$ cat src/rtl/pulse_peak_extractor_if.sv
// Event readout bundle between the peak extractor FIFO and its consumer.
// The producer drives the head record and valid; the consumer drives ready.
interface pulse_peak_extractor_if #(
    parameter int DATA_W = 16,
    parameter int TS_W   = 32,
    parameter int WW     = 8
);
    logic              out_valid;
    logic              out_ready;
    logic [DATA_W-1:0] out_peak;
    logic [TS_W-1:0]   out_ts;
    logic [WW-1:0]     out_width;
    logic              out_pileup;

    modport master (
        output out_valid, out_peak, out_ts, out_width, out_pileup,
        input  out_ready
    );

    modport slave (
        input  out_valid, out_peak, out_ts, out_width, out_pileup,
        output out_ready
    );
endinterface

$ cat src/rtl/pulse_peak_extractor.sv
// Threshold pulse detector: tracks per-pulse maximum, its timestamp and width,
// and queues one event record per pulse with hold-off and pile-up flagging.
module pulse_peak_extractor #(
    parameter int DATA_W     = 16,
    parameter int TS_W       = 32,
    parameter int MAX_WIDTH  = 255,
    parameter int HOLDOFF    = 16,
    parameter int FIFO_DEPTH = 4
) (
    input  logic                     clk,
    input  logic                     reset,
    input  logic signed [DATA_W-1:0] in_data,
    input  logic signed [DATA_W-1:0] threshold,
    pulse_peak_extractor_if.master   out,
    output logic [7:0]               drop_count
);
    localparam int WW = $clog2(MAX_WIDTH + 1);
    localparam int HW = (HOLDOFF > 1) ? $clog2(HOLDOFF) : 1;
    localparam int PW = $clog2(FIFO_DEPTH);
    localparam int CW = $clog2(FIFO_DEPTH + 1);
    localparam logic [HW-1:0] HLOAD = (HOLDOFF > 0) ? HW'(HOLDOFF - 1) : '0;
    localparam logic [WW-1:0] WMAX  = WW'(MAX_WIDTH);
    localparam logic [WW-1:0] WONE  = WW'(1);
    localparam logic [CW-1:0] CFULL = CW'(FIFO_DEPTH);

    typedef struct packed {
        logic [DATA_W-1:0] peak;
        logic [TS_W-1:0]   ts;
        logic [WW-1:0]     width;
        logic              pileup;
    } event_t;

    typedef enum logic [1:0] {IDLE, ABOVE, HOLD} state_t;

    state_t                   state_q, state_d;
    logic [TS_W-1:0]          ts_q;
    logic signed [DATA_W-1:0] peak_q, peak_d;
    logic [TS_W-1:0]          pts_q, pts_d;
    logic [WW-1:0]            width_q, width_d;
    logic                     pile_q, pile_d;
    logic [HW-1:0]            hcnt_q, hcnt_d;
    logic                     above;
    logic                     push;
    event_t                   push_ev;

    assign above = in_data > threshold;

    always_ff @(posedge clk) begin
        if (!reset) begin
            state_q <= IDLE;
            ts_q    <= '0;
            peak_q  <= '0;
            pts_q   <= '0;
            width_q <= '0;
            pile_q  <= 1'b0;
            hcnt_q  <= '0;
        end else begin
            state_q <= state_d;
            ts_q    <= ts_q + 1'b1;
            peak_q  <= peak_d;
            pts_q   <= pts_d;
            width_q <= width_d;
            pile_q  <= pile_d;
            hcnt_q  <= hcnt_d;
        end
    end

    always_comb begin
        state_d        = state_q;
        peak_d         = peak_q;
        pts_d          = pts_q;
        width_d        = width_q;
        pile_d         = pile_q;
        hcnt_d         = hcnt_q;
        push           = 1'b0;
        push_ev.peak   = peak_q;
        push_ev.ts     = pts_q;
        push_ev.width  = width_q;
        push_ev.pileup = pile_q;
        unique case (state_q)
            IDLE: begin
                if (above) begin
                    state_d = ABOVE;
                    peak_d  = in_data;
                    pts_d   = ts_q;
                    width_d = WONE;
                    pile_d  = (WONE == WMAX);
                end
            end
            ABOVE: begin
                if (above) begin
                    if (width_q != WMAX) width_d = width_q + 1'b1;
                    pile_d = (width_d == WMAX);
                    // strict compare keeps the earliest sample of a tied maximum
                    if (in_data > peak_q) begin
                        peak_d = in_data;
                        pts_d  = ts_q;
                    end
                end else begin
                    push = 1'b1;
                    if (HOLDOFF == 0) begin
                        state_d = IDLE;
                    end else begin
                        state_d = HOLD;
                        hcnt_d  = HLOAD;
                    end
                end
            end
            HOLD: begin
                if (hcnt_q == '0) state_d = IDLE;
                else hcnt_d = hcnt_q - 1'b1;
            end
            default: state_d = IDLE;
        endcase
    end

    event_t          mem [FIFO_DEPTH];
    event_t          head;
    logic [PW-1:0]   wptr, rptr;
    logic [CW-1:0]   cnt;
    logic            full, pop, wr;

    assign full = (cnt == CFULL);
    assign pop  = out.out_valid && out.out_ready;
    assign wr   = push && (!full || pop);

    always_ff @(posedge clk) begin
        if (wr) mem[wptr] <= push_ev;
    end

    always_ff @(posedge clk) begin
        if (!reset) begin
            wptr       <= '0;
            rptr       <= '0;
            cnt        <= '0;
            drop_count <= '0;
        end else begin
            if (wr) wptr <= wptr + 1'b1;
            if (pop) rptr <= rptr + 1'b1;
            case ({wr, pop})
                2'b10:   cnt <= cnt + 1'b1;
                2'b01:   cnt <= cnt - 1'b1;
                default: cnt <= cnt;
            endcase
            if (push && !wr && drop_count != 8'hFF)
                drop_count <= drop_count + 1'b1;
        end
    end

    assign head           = mem[rptr];
    assign out.out_valid  = (cnt != '0);
    assign out.out_peak   = out.out_valid ? head.peak   : '0;
    assign out.out_ts     = out.out_valid ? head.ts     : '0;
    assign out.out_width  = out.out_valid ? head.width  : '0;
    assign out.out_pileup = out.out_valid ? head.pileup : 1'b0;
endmodule
$ cat src/flat_wrapper.sv
// flat-port wrapper written by rule: the top's interface ports become plain ports
module pulse_peak_extractor_flat 
#(
    parameter int DATA_W     = 16,
    parameter int TS_W       = 32,
    parameter int MAX_WIDTH  = 255,
    parameter int HOLDOFF    = 16,
    parameter int FIFO_DEPTH = 4
)
  (clk, reset, in_data, threshold, drop_count, out_out_valid, out_out_peak, out_out_ts, out_out_width, out_out_pileup, out_out_ready);
  pulse_peak_extractor_if #(.DATA_W(DATA_W), .TS_W(TS_W)) out_i ();
  input  logic clk;
  input  logic reset;
  input  logic signed [DATA_W-1:0] in_data;
  input  logic signed [DATA_W-1:0] threshold;
  output logic [7:0] drop_count;
  output wire logic [$bits(out_i.out_valid)-1:0] out_out_valid;
  output wire logic [$bits(out_i.out_peak)-1:0] out_out_peak;
  output wire logic [$bits(out_i.out_ts)-1:0] out_out_ts;
  output wire logic [$bits(out_i.out_width)-1:0] out_out_width;
  output wire logic [$bits(out_i.out_pileup)-1:0] out_out_pileup;
  input wire logic [$bits(out_i.out_ready)-1:0] out_out_ready;
  assign out_out_valid = out_i.out_valid;
  assign out_out_peak = out_i.out_peak;
  assign out_out_ts = out_i.out_ts;
  assign out_out_width = out_i.out_width;
  assign out_out_pileup = out_i.out_pileup;
  assign out_i.out_ready = out_out_ready;
  pulse_peak_extractor #(.DATA_W(DATA_W), .TS_W(TS_W), .MAX_WIDTH(MAX_WIDTH), .HOLDOFF(HOLDOFF), .FIFO_DEPTH(FIFO_DEPTH)) u_core (.clk(clk), .reset(reset), .in_data(in_data), .threshold(threshold), .out(out_i), .drop_count(drop_count));
endmodule
$ cat config.mk
export PLATFORM = asap7
export DESIGN_NAME = pulse_peak_extractor_flat
export DESIGN_NICKNAME = d
export VERILOG_FILES = /design/src/rtl/pulse_peak_extractor_if.sv /design/src/rtl/pulse_peak_extractor.sv /design/src/flat_wrapper.sv
export SDC_FILE = /design/constraint.sdc
export NUM_CORES = 1
export LEC_CHECK = 0
export ABC_AREA = 1
export BUFFER_PORTS_ARGS = -buffer_cell BUFx2_ASAP7_75t_R
export CORE_ASPECT_RATIO = 0.8
export CORE_MARGIN = 1.5
export CORE_UTILIZATION = 45
export CORNER = TC
export DETAILED_ROUTE_END_ITERATION = 8
export PLACE_DENSITY = 0.75
export SYNTH_ARGS = -nofsm -noshare
export SYNTH_HDL_FRONTEND = slang
export SYNTH_SLANG_ARGS = --single-unit
$ cat constraint.sdc
# times in ps, capacitances in fF
create_clock -name clk -period 560 [get_ports clk]
set_input_delay 168 -clock clk [delete_from_list [all_inputs] [get_ports clk]]
set_output_delay 168 -clock clk [all_outputs]
set_load 2 [all_outputs]
* Word-level counts from Yosys, hierarchy flattened *
Memories as Yosys holds them, arrays and structs flattened. A register that Yosys moved wholly into a read port is not among the register bits.
Cells that the tools add are included.

word-level totals
  memories = 1
  RAM bits = 228
  logic and storage cells = 88
  register bits after elaboration = 110
  bits of input ports = 35
  output and inout bits = 66

memory list
  memory      words  bits a word  rd ports  clocked after memory_dff  wr ports  line                         RTL
  u_core.mem  4      57           1         1                         1         pulse_peak_extractor.sv:117  event_t mem [FIFO_DEPTH];

cells by class
  add/subtract/negate cells = 8
  equality and inequality tests = 14
  reductions and logical operators = 17
  order comparisons = 2
  muxes and demuxes = 35

operator list
  kind                     count
  $mux W32                 4
  $mux W16                 4
  $pmux W32 S2             1
  $mux W8                  6
  $add A32 B1 Y32 const B  1
  $gt A16 B16 Y1           2
  $pmux W16 S2             1
  $add A8 B1 Y8 const B    2
  $ne A8 B8 Y1 const B     2
  $pmux W8 S2              1
  $mux W2                  5
  $reduce_and A3 Y1        3
  $eq A8 B8 Y1 const B     1
  $mux W4                  2
  $ne A2 B1 Y1 const B     4
  $pmux W4 S2              1
  $mux W1                  7
  $pmux W2 S3              1
  $pmux W3 S2              1
  $reduce_bool A2 Y1       3
  $add A2 B1 Y2 const B    2
  $eq A2 B1 Y1 const B     2
  $eq A2 B2 Y1 const B     2
  $logic_and A1 B1 Y1      4
  12 further kinds         14

* Longest topological paths before layout *
Gate-level depths: netlist (run 1).

  depth after elaboration = 7
  mapped depth = 16
  mapped depth without buffers = 14

* Least setup slack after synthesis (run 1) *
OpenSTA, ideal clock, no wires.

  kind = input to register
  from = in in_data[14]
  to = mem u_core.mem[2][10] (netlist bit)
  path buffers = 3
  required time = 538.8 ps
  arrival time = 479.9 ps
  stages = 14
  setup slack = 58.9 ps
  library setup time = 21.2 ps
  cells stage by stage = BUFx3 > XOR2x2 > NOR2x1 > NAND2x1 > NOR2x1 > AOI21x1 > OAI21x1 > NAND2x2 > NOR2x2 > NAND2x2 > NOR2x2 > BUFx6f > BUFx4f > OAI21x1

on the way
  longest elaborated chain between the ends = 6

ends and longest elaborated chain
  item                           line                         RTL
  start: declaration             flat_wrapper.sv:14           input logic signed [DATA_W-1:0] in_data;
  $gt A16 B16 Y1                 pulse_peak_extractor.sv:46   assign above = in_data > threshold;
  $mux W1                        pulse_peak_extractor.sv:91   if (above) begin
  $mux W1                        pulse_peak_extractor.sv:80   unique case (state_q)
  $logic_and A1 B1 Y1            pulse_peak_extractor.sv:125  assign wr = push && (!full || pop);
  $mux W1                        pulse_peak_extractor.sv:128  if (wr) mem[wptr] <= push_ev;
  $mux W1 (implied by the code)  pulse_peak_extractor.sv:128
  end: declaration               pulse_peak_extractor.sv:117

No other way between the ends.

==> results of run 1 <==
==> per-layer routing <==
metal  vias to the layer above  part of all wire [%]  track usage, %
M7                           -                     0               0
M6                           0                     0               0
M3                         635                    46            15.1
M5                           0                   2.8            1.22
M1                        6300                     -               -
M4                         108                   7.5            1.41
M2                        8566                    44            20.1
==> where the power goes <==
part,switching (mW),total [mW],internal (mW)
clock network,0.258,0.536,0.278
registers,0.114,1.12,1.00
logic,0.497,0.934,0.436
==> sequential cells by signal (all words and copies together) (netlist names), named ones only <==
name / cells
u_core.rptr: 2
u_core.wptr: 2
u_core.width_q: 8
u_core.cnt: 3
u_core.pile_q: 1
u_core.pts_q: 32
u_core.hcnt_q: 4
u_core.drop_count: 8
u_core.state_q: 2
u_core.ts_q: 32
u_core.peak_q: 16
u_core.mem: 228
==> through the flow <==
stage	cell area (um^2)	std cells
floorplan	245	1916
global placement	252	2125
detailed placement	252	2125
CTS	260	2159
global route	260	2159
finish	260	2159
==> what timing repair did <==
action                     CTS  global route
setup endpoints to repair    0            17
gates resized for setup      0             1
setup buffers                0             0
==> worst paths after layout <==
check                                                 start                     endpoint  slack (ps)  depth (start not counted)
worst max register to register    u_core.ts_q[0]$_SDFF_PN0_   u_core.ts_q[27]$_SDFF_PN0_         144                         12
worst min-delay path            u_core.mem[0][36]$_DFFE_PP_  u_core.mem[0][36]$_DFFE_PP_          51                          1
worst max-delay path                              flip-flop               out_out_ts[30]          11                          5
worst min register to register  u_core.mem[0][36]$_DFFE_PP_  u_core.mem[0][36]$_DFFE_PP_          51                          1
==> cell usage in the layout, fill, tap and decap left out, types with 22 or more instances in the layout <==
cell      instances
BUFx2           102
OA21x2          135
NOR2x1          140
AOI21x1          92
INVx1           155
AND2x2           77
AO21x1          259
OAI21x1         183
NAND2x1         302
XOR2x2           22
AND3x1           36
DFFHQNx1        338
BUFx3            22
==> cell type report <==
| type | count | area (um^2) | share of cell area [%] |
|---|---|---|---|
| clock buffers | 29 | 7.30 | 2.81 |
| repair buffers | 142 | 12.9 | 4.94 |
| multi-input cells | 1295 | 128 | 49.1 |
| inverters | 157 | 6.91 | 2.65 |
| clock inverters | 5 | 0.802 | 0.308 |
| well taps | 191 | 5.57 | 2.14 |
| flip-flops and latches | 340 | 99.2 | 38.1 |
==> logic make-up (layout without fill, tap and decap cells) <==
group,count (synthesis),after routing
AOI/OAI and AO/OA,675,675
and+or+nand+nor,579,579
DFF,340,340
buffers and inverters,281,333
xor gates and xnor gates,38,38
adders and majority gates,3,3
==> critical path: cells and delay by family (launching register included) <==
| family | cells | cell delay, ps |
|---|---|---|
| AOI/OAI and AO/OA | 3 | 84 |
| buffers and inverters | 2 | 83 |
| DFF | 1 | 76 |
==> qor.csv, run 1 <==
metric,value,unit
DIE AREA,693,um^2
CTS buffer count,19,
Overall Power,2.59,mW
vias in the first global route,14600,
max-cap violation count,0,
syn nets,1951,
"Net count, final",1990,
Die Ht,23.9,um
critical path cell sequence,BUFx4 > AO21x1 > AO21x1 > AOI21x1 > BUFx2,
initial core utilization,45.8,%
Worst Skew,9.27,ps
"count leader, synth",DFFHQNx1,
M3 WL post-DR,2080,um
cell area power density,9930,mW/mm^2
leading area contributor after synthesis,DFFHQNx1,
syn avg cell area,0.128,um^2
M4 wire len,339,um
XOR/XNOR Fraction of Synth Area,2.49,%
hold_ws,51.1,ps
Tmin final,549,ps
PortBufs,100,
Place WS,24.9,ps
largest net degree at the start of global routing,75,
Fill cells,2621,
CTS tree,built,
final worst slack,11.3,ps
Tcrit/Tclk final,98.0,%
vias per cell,7.23,
largest family of logic cells by synthesized area,compound AO/OA/AOI/OAI gates,
WL/cell,2.09,um
core area,534,um^2
fmax,1820,MHz
Iter 0 DRT Violations,304,
min-delay worst type,reg -> reg,
Clock Latency Late Sink,91,ps
Ant. Diodes,0,
CP startpoint kind,flip-flop,
slowest CP cell,DFFHQNx3,
most frequent CP cell,AO21x1,
relative slew slack,36.3,%
share of the synthesized area in the top cell type,40.5,%
hold_buf cts,0,
outcome,completed,
"Arr. time, crit path",381,ps
Final ANT Viol Nets,0,
CTS Buffer Depth,3,
Routed M2 length,1960,um
Pleak,236,nW
H-Tree Depth,1,
final core occ,48.7,%
"top cells by count, synth","DFFHQNx1 (340), NAND2x1 (302), AO21x1 (259)",
Die X,29.1,um
post-detail-place hpwl,3140,um
Final Hold Viols,0,
CP Data Required Time,392,ps
# IOs,101,
FP Rows,76,
Unique masters post-synth,30,
Final Max Tran Viols,0,
synth-to-layout area growth,6.45,%
TritonRoute pass-1 iters,4,
slowest cell delay on critical path,76,ps
CP Class,reg -> out,
Root Driver,BUFx8,
async set-or-reset flop fraction in the synthesized netlist,0,%
Ys Warns,1,
first-pass GRT wire length,7230,um
Yosys reg bits,340,
"Max FO, Critical Path",74,
setup TNS,0,ps
nature of the critical path endpoint,output pin,
sequential area share after synthesis,40.5,%
ys flop type,DFFHQNx1,
post-synthesis adder-cell area fraction,0.161,%
Setup Viol. Count Final,0,
Cells after Synth,1916,
Overflow after GRT,0,
DRC,0,
share of cells above drive strength 1,22.4,%
clock sink total,340,
simple-gate area share of the yosys netlist,21.2,%
VDD IR-drop max,4.04,mV
post-synthesis compound-gate area fraction,28.4,%
Overall Global Routing Usage,7.78,%
Worst-path clk slew,19,ps
GP Congestion,0.548,
worst-margin pin slew,204,ps
Synth Cell Area,245,um^2
DRT Wirelength,4510,um
Synth area leaders,"DFFHQNx1 (41%), NAND2x1 (11%), AO21x1 (9.3%)",
DR vias,15600,
(Power assumes the default switching activity.)
==> run 2, diff against run 1 <==
--- a/config.mk
+++ b/config.mk
@@ -14,4 +14,5 @@
 export DETAILED_ROUTE_END_ITERATION = 8
 export PLACE_DENSITY = 0.75
+export SKIP_LAST_GASP = 1
 export SYNTH_ARGS = -nofsm -noshare
 export SYNTH_HDL_FRONTEND = slang
==> constraint.sdc (replaced) <==
# times in ps, capacitances in fF
create_clock -name clk -period 560 [get_ports clk]
set_input_delay 168 -clock clk [delete_from_list [all_inputs] [get_ports clk]]
set_output_delay 168 -clock clk [all_outputs]
set_load 1 [all_outputs]
==> qor.csv, run 2 (synthesized netlist as in run 1, its figures left out) <==
metric,value,unit,change
Final ANT Viol Nets,0,,unchanged
DRT Wirelength,4490,um,-0.62%
hold_buf cts,0,,unchanged
biggest regs,"u_core.mem: 228 flops, u_core.pts_q: 32 flops, u_core.ts_q: 32 flops",,
Routed M2 length,1970,um,+0.51%
Root Driver,BUFx8,,
core area,534,um^2,unchanged
Worst-path clk slew,20,ps,about the same
most frequent cells in the layout,"DFFHQNx1 (338), NAND2x1 (302), AO21x1 (259)",,
setup TNS,0,ps,unchanged
final instance area,260,um^2,-0.21%
M4 wire len,313,um,-7.7%
CTS resizes,0,,unchanged
FP Rows,76,,unchanged
"Max FO, Critical Path",74,,unchanged
Post-CTS Setup Inserts,0,,unchanged
RSZ-0062 raised after global routing,no,,
CTS buffer count,19,,unchanged
clock sink total,340,,unchanged
fmax,1810,MHz,-0.41%
first-pass GRT wire length,7270,um,+0.54%
# IOs,101,,unchanged
min-delay worst type,reg -> reg,,
post-detail-place hpwl,3150,um,+0.55%
Largest register FFs,228,,unchanged
CTS tree,built,,
Die X,29.1,um,unchanged
TritonRoute pass-1 iters,4,,unchanged
outcome,completed,,
M3 WL post-DR,2080,um,-0.14%
CP Data Required Time,392,ps,about the same
"most common cell after layout, fill and taps aside",DFFHQNx1,,
WL/cell,2.08,um,-0.53%
Final Max Tran Viols,0,,unchanged
Placed Area,252,um^2,unchanged
largest register by flop count,u_core.mem,,
Ant. Diodes,0,,unchanged
worst-margin pin slew,237,ps,+33.3 ps
VDD IR-drop max,4.09,mV,+1.2%
Switch Pwr,831,uW,-4.4%
"Arr. time, crit path",383,ps,+2 ps
Pleak,235,nW,-0.39%
initial core utilization,45.8,%,unchanged
CP Class,reg -> out,,
Overall Global Routing Usage,7.80,%,+0.024 points
sequential share of power,44.1,%,+0.9 points
Die Ht,23.9,um,unchanged
Tcrit/Tclk final,98.4,%,+0.40 points
Iter 0 DRT Violations,303,,-0.33%
vias per cell,7.16,,-0.94%
"Net count, final",1990,,unchanged
Worst Skew,9.18,ps,-0.0952 ps
largest net degree at the start of global routing,75,,unchanged
DIE AREA,693,um^2,unchanged
GP Congestion,0.547,,-0.15%
CP startpoint kind,flip-flop,,
Comb pwr share,35.7,%,-0.4 points
DRC,0,,unchanged
cell area power density,9760,mW/mm^2,-1.8%
nature of the critical path endpoint,output pin,,
DR vias,15400,,-1.0%
Clock Latency Late Sink,90,ps,about the same
vias in the first global route,14600,,+0.13%
Setup Viol. Count Final,0,,unchanged
Overflow after GRT,0,,unchanged
Final Hold Viols,0,,unchanged
max-cap violation count,0,,unchanged
synth-to-layout area growth,6.23,%,
Net Sw Frac,32.8,%,-0.82 points
CTS Buffer Depth,3,,unchanged
relative slew slack,25.9,%,-10 points
PortBufs,100,,unchanged
share of cells above drive strength 1,22.3,%,-0.079 points
Int Power,1.70,mW,-0.75%
H-Tree Depth,1,,unchanged
Tmin final,551,ps,+2.27 ps
clock group share of total power,20.2,%,-0.5 points
run 2: cell types whose count changed in the layout (fill, tap and decap cells not counted):
| cell | change |
|---|---|
| INVx8 | -2 |
| INVx6 | -1 |
| BUFx3 | +1 |
| CKINVDCx6p67 | +1 |
| BUFx10 | -3 |
| CKINVDCx5p33 | -1 |
| BUFx4f | +4 |
| BUFx4 | -1 |
run 2: cell type report:
| type | count | area [um^2] |
|---|---|---|
| fillers | 2629 | 274 |
| multi-input cells | 1295 | 128 |
| flip-flops and latches | 340 | 99.2 |
| repair buffers | 142 | 12.8 |
| clock buffers | 30 | 7.16 |
| inverters | 157 | 6.91 |
| well taps | 191 | 5.57 |
| clock inverters | 2 | 0.423 |
run 2: path summary, 6_finish.rpt:
path                               startpoint                     endpoint  cells past startpoint  slack [ps]
hold reg to reg   u_core.mem[0][12]$_DFFE_PP_  u_core.mem[0][12]$_DFFE_PP_                      1          51
setup reg to reg    u_core.ts_q[0]$_SDFF_PN0_   u_core.ts_q[27]$_SDFF_PN0_                     12         141
setup / recovery                    flip-flop                out_out_ts[0]                      5           9
hold / removal    u_core.mem[0][12]$_DFFE_PP_  u_core.mem[0][12]$_DFFE_PP_                      1          51
run 2: power groups by stage:
stage,logic [mW],clock network (mW),registers (mW)
after floorplan,0.748,0,1.13
after global placement,0.903,0,1.14
after detailed placement,0.912,0,1.14
after CTS,0.914,0.517,1.12
after global routing,0.957,0.539,1.13
final,0.905,0.512,1.12
run 2: metal layers:
| metal | GRT usage, % | up-vias | share of wire (%) |
|---|---|---|---|
| M5 | 1.11 | 0 | 2.6 |
| M4 | 1.41 | 110 | 7.0 |
| M3 | 15.3 | 591 | 46 |
| M2 | 20.1 | 8449 | 44 |
| M6 | 0 | 0 | 0 |
| M1 | - | 6298 | - |
| M7 | 0 | - | 0 |
run 2: worst max-delay path: stages (launching register included):
cell,delay [ps]
DFFHQNx3,76
BUFx3,64
AO21x1,48
AO21x1,25
AOI21x1,14
BUFx2,23
run 2: per-stage QoR:
stage,power (mW),setup slack (ps),utilization (%),hold WS [ps],std cells
final,2.54,9.03,48.6,51.1,2157
after floorplan,1.88,58.9,-,50.1,1916
after detailed placement,2.06,23.1,47.2,51.6,2125
after global placement,2.04,33.6,47.2,51.2,2125
after global routing,2.62,0.411,48.6,52.6,2157
after CTS,2.55,16.9,48.6,51.6,2157
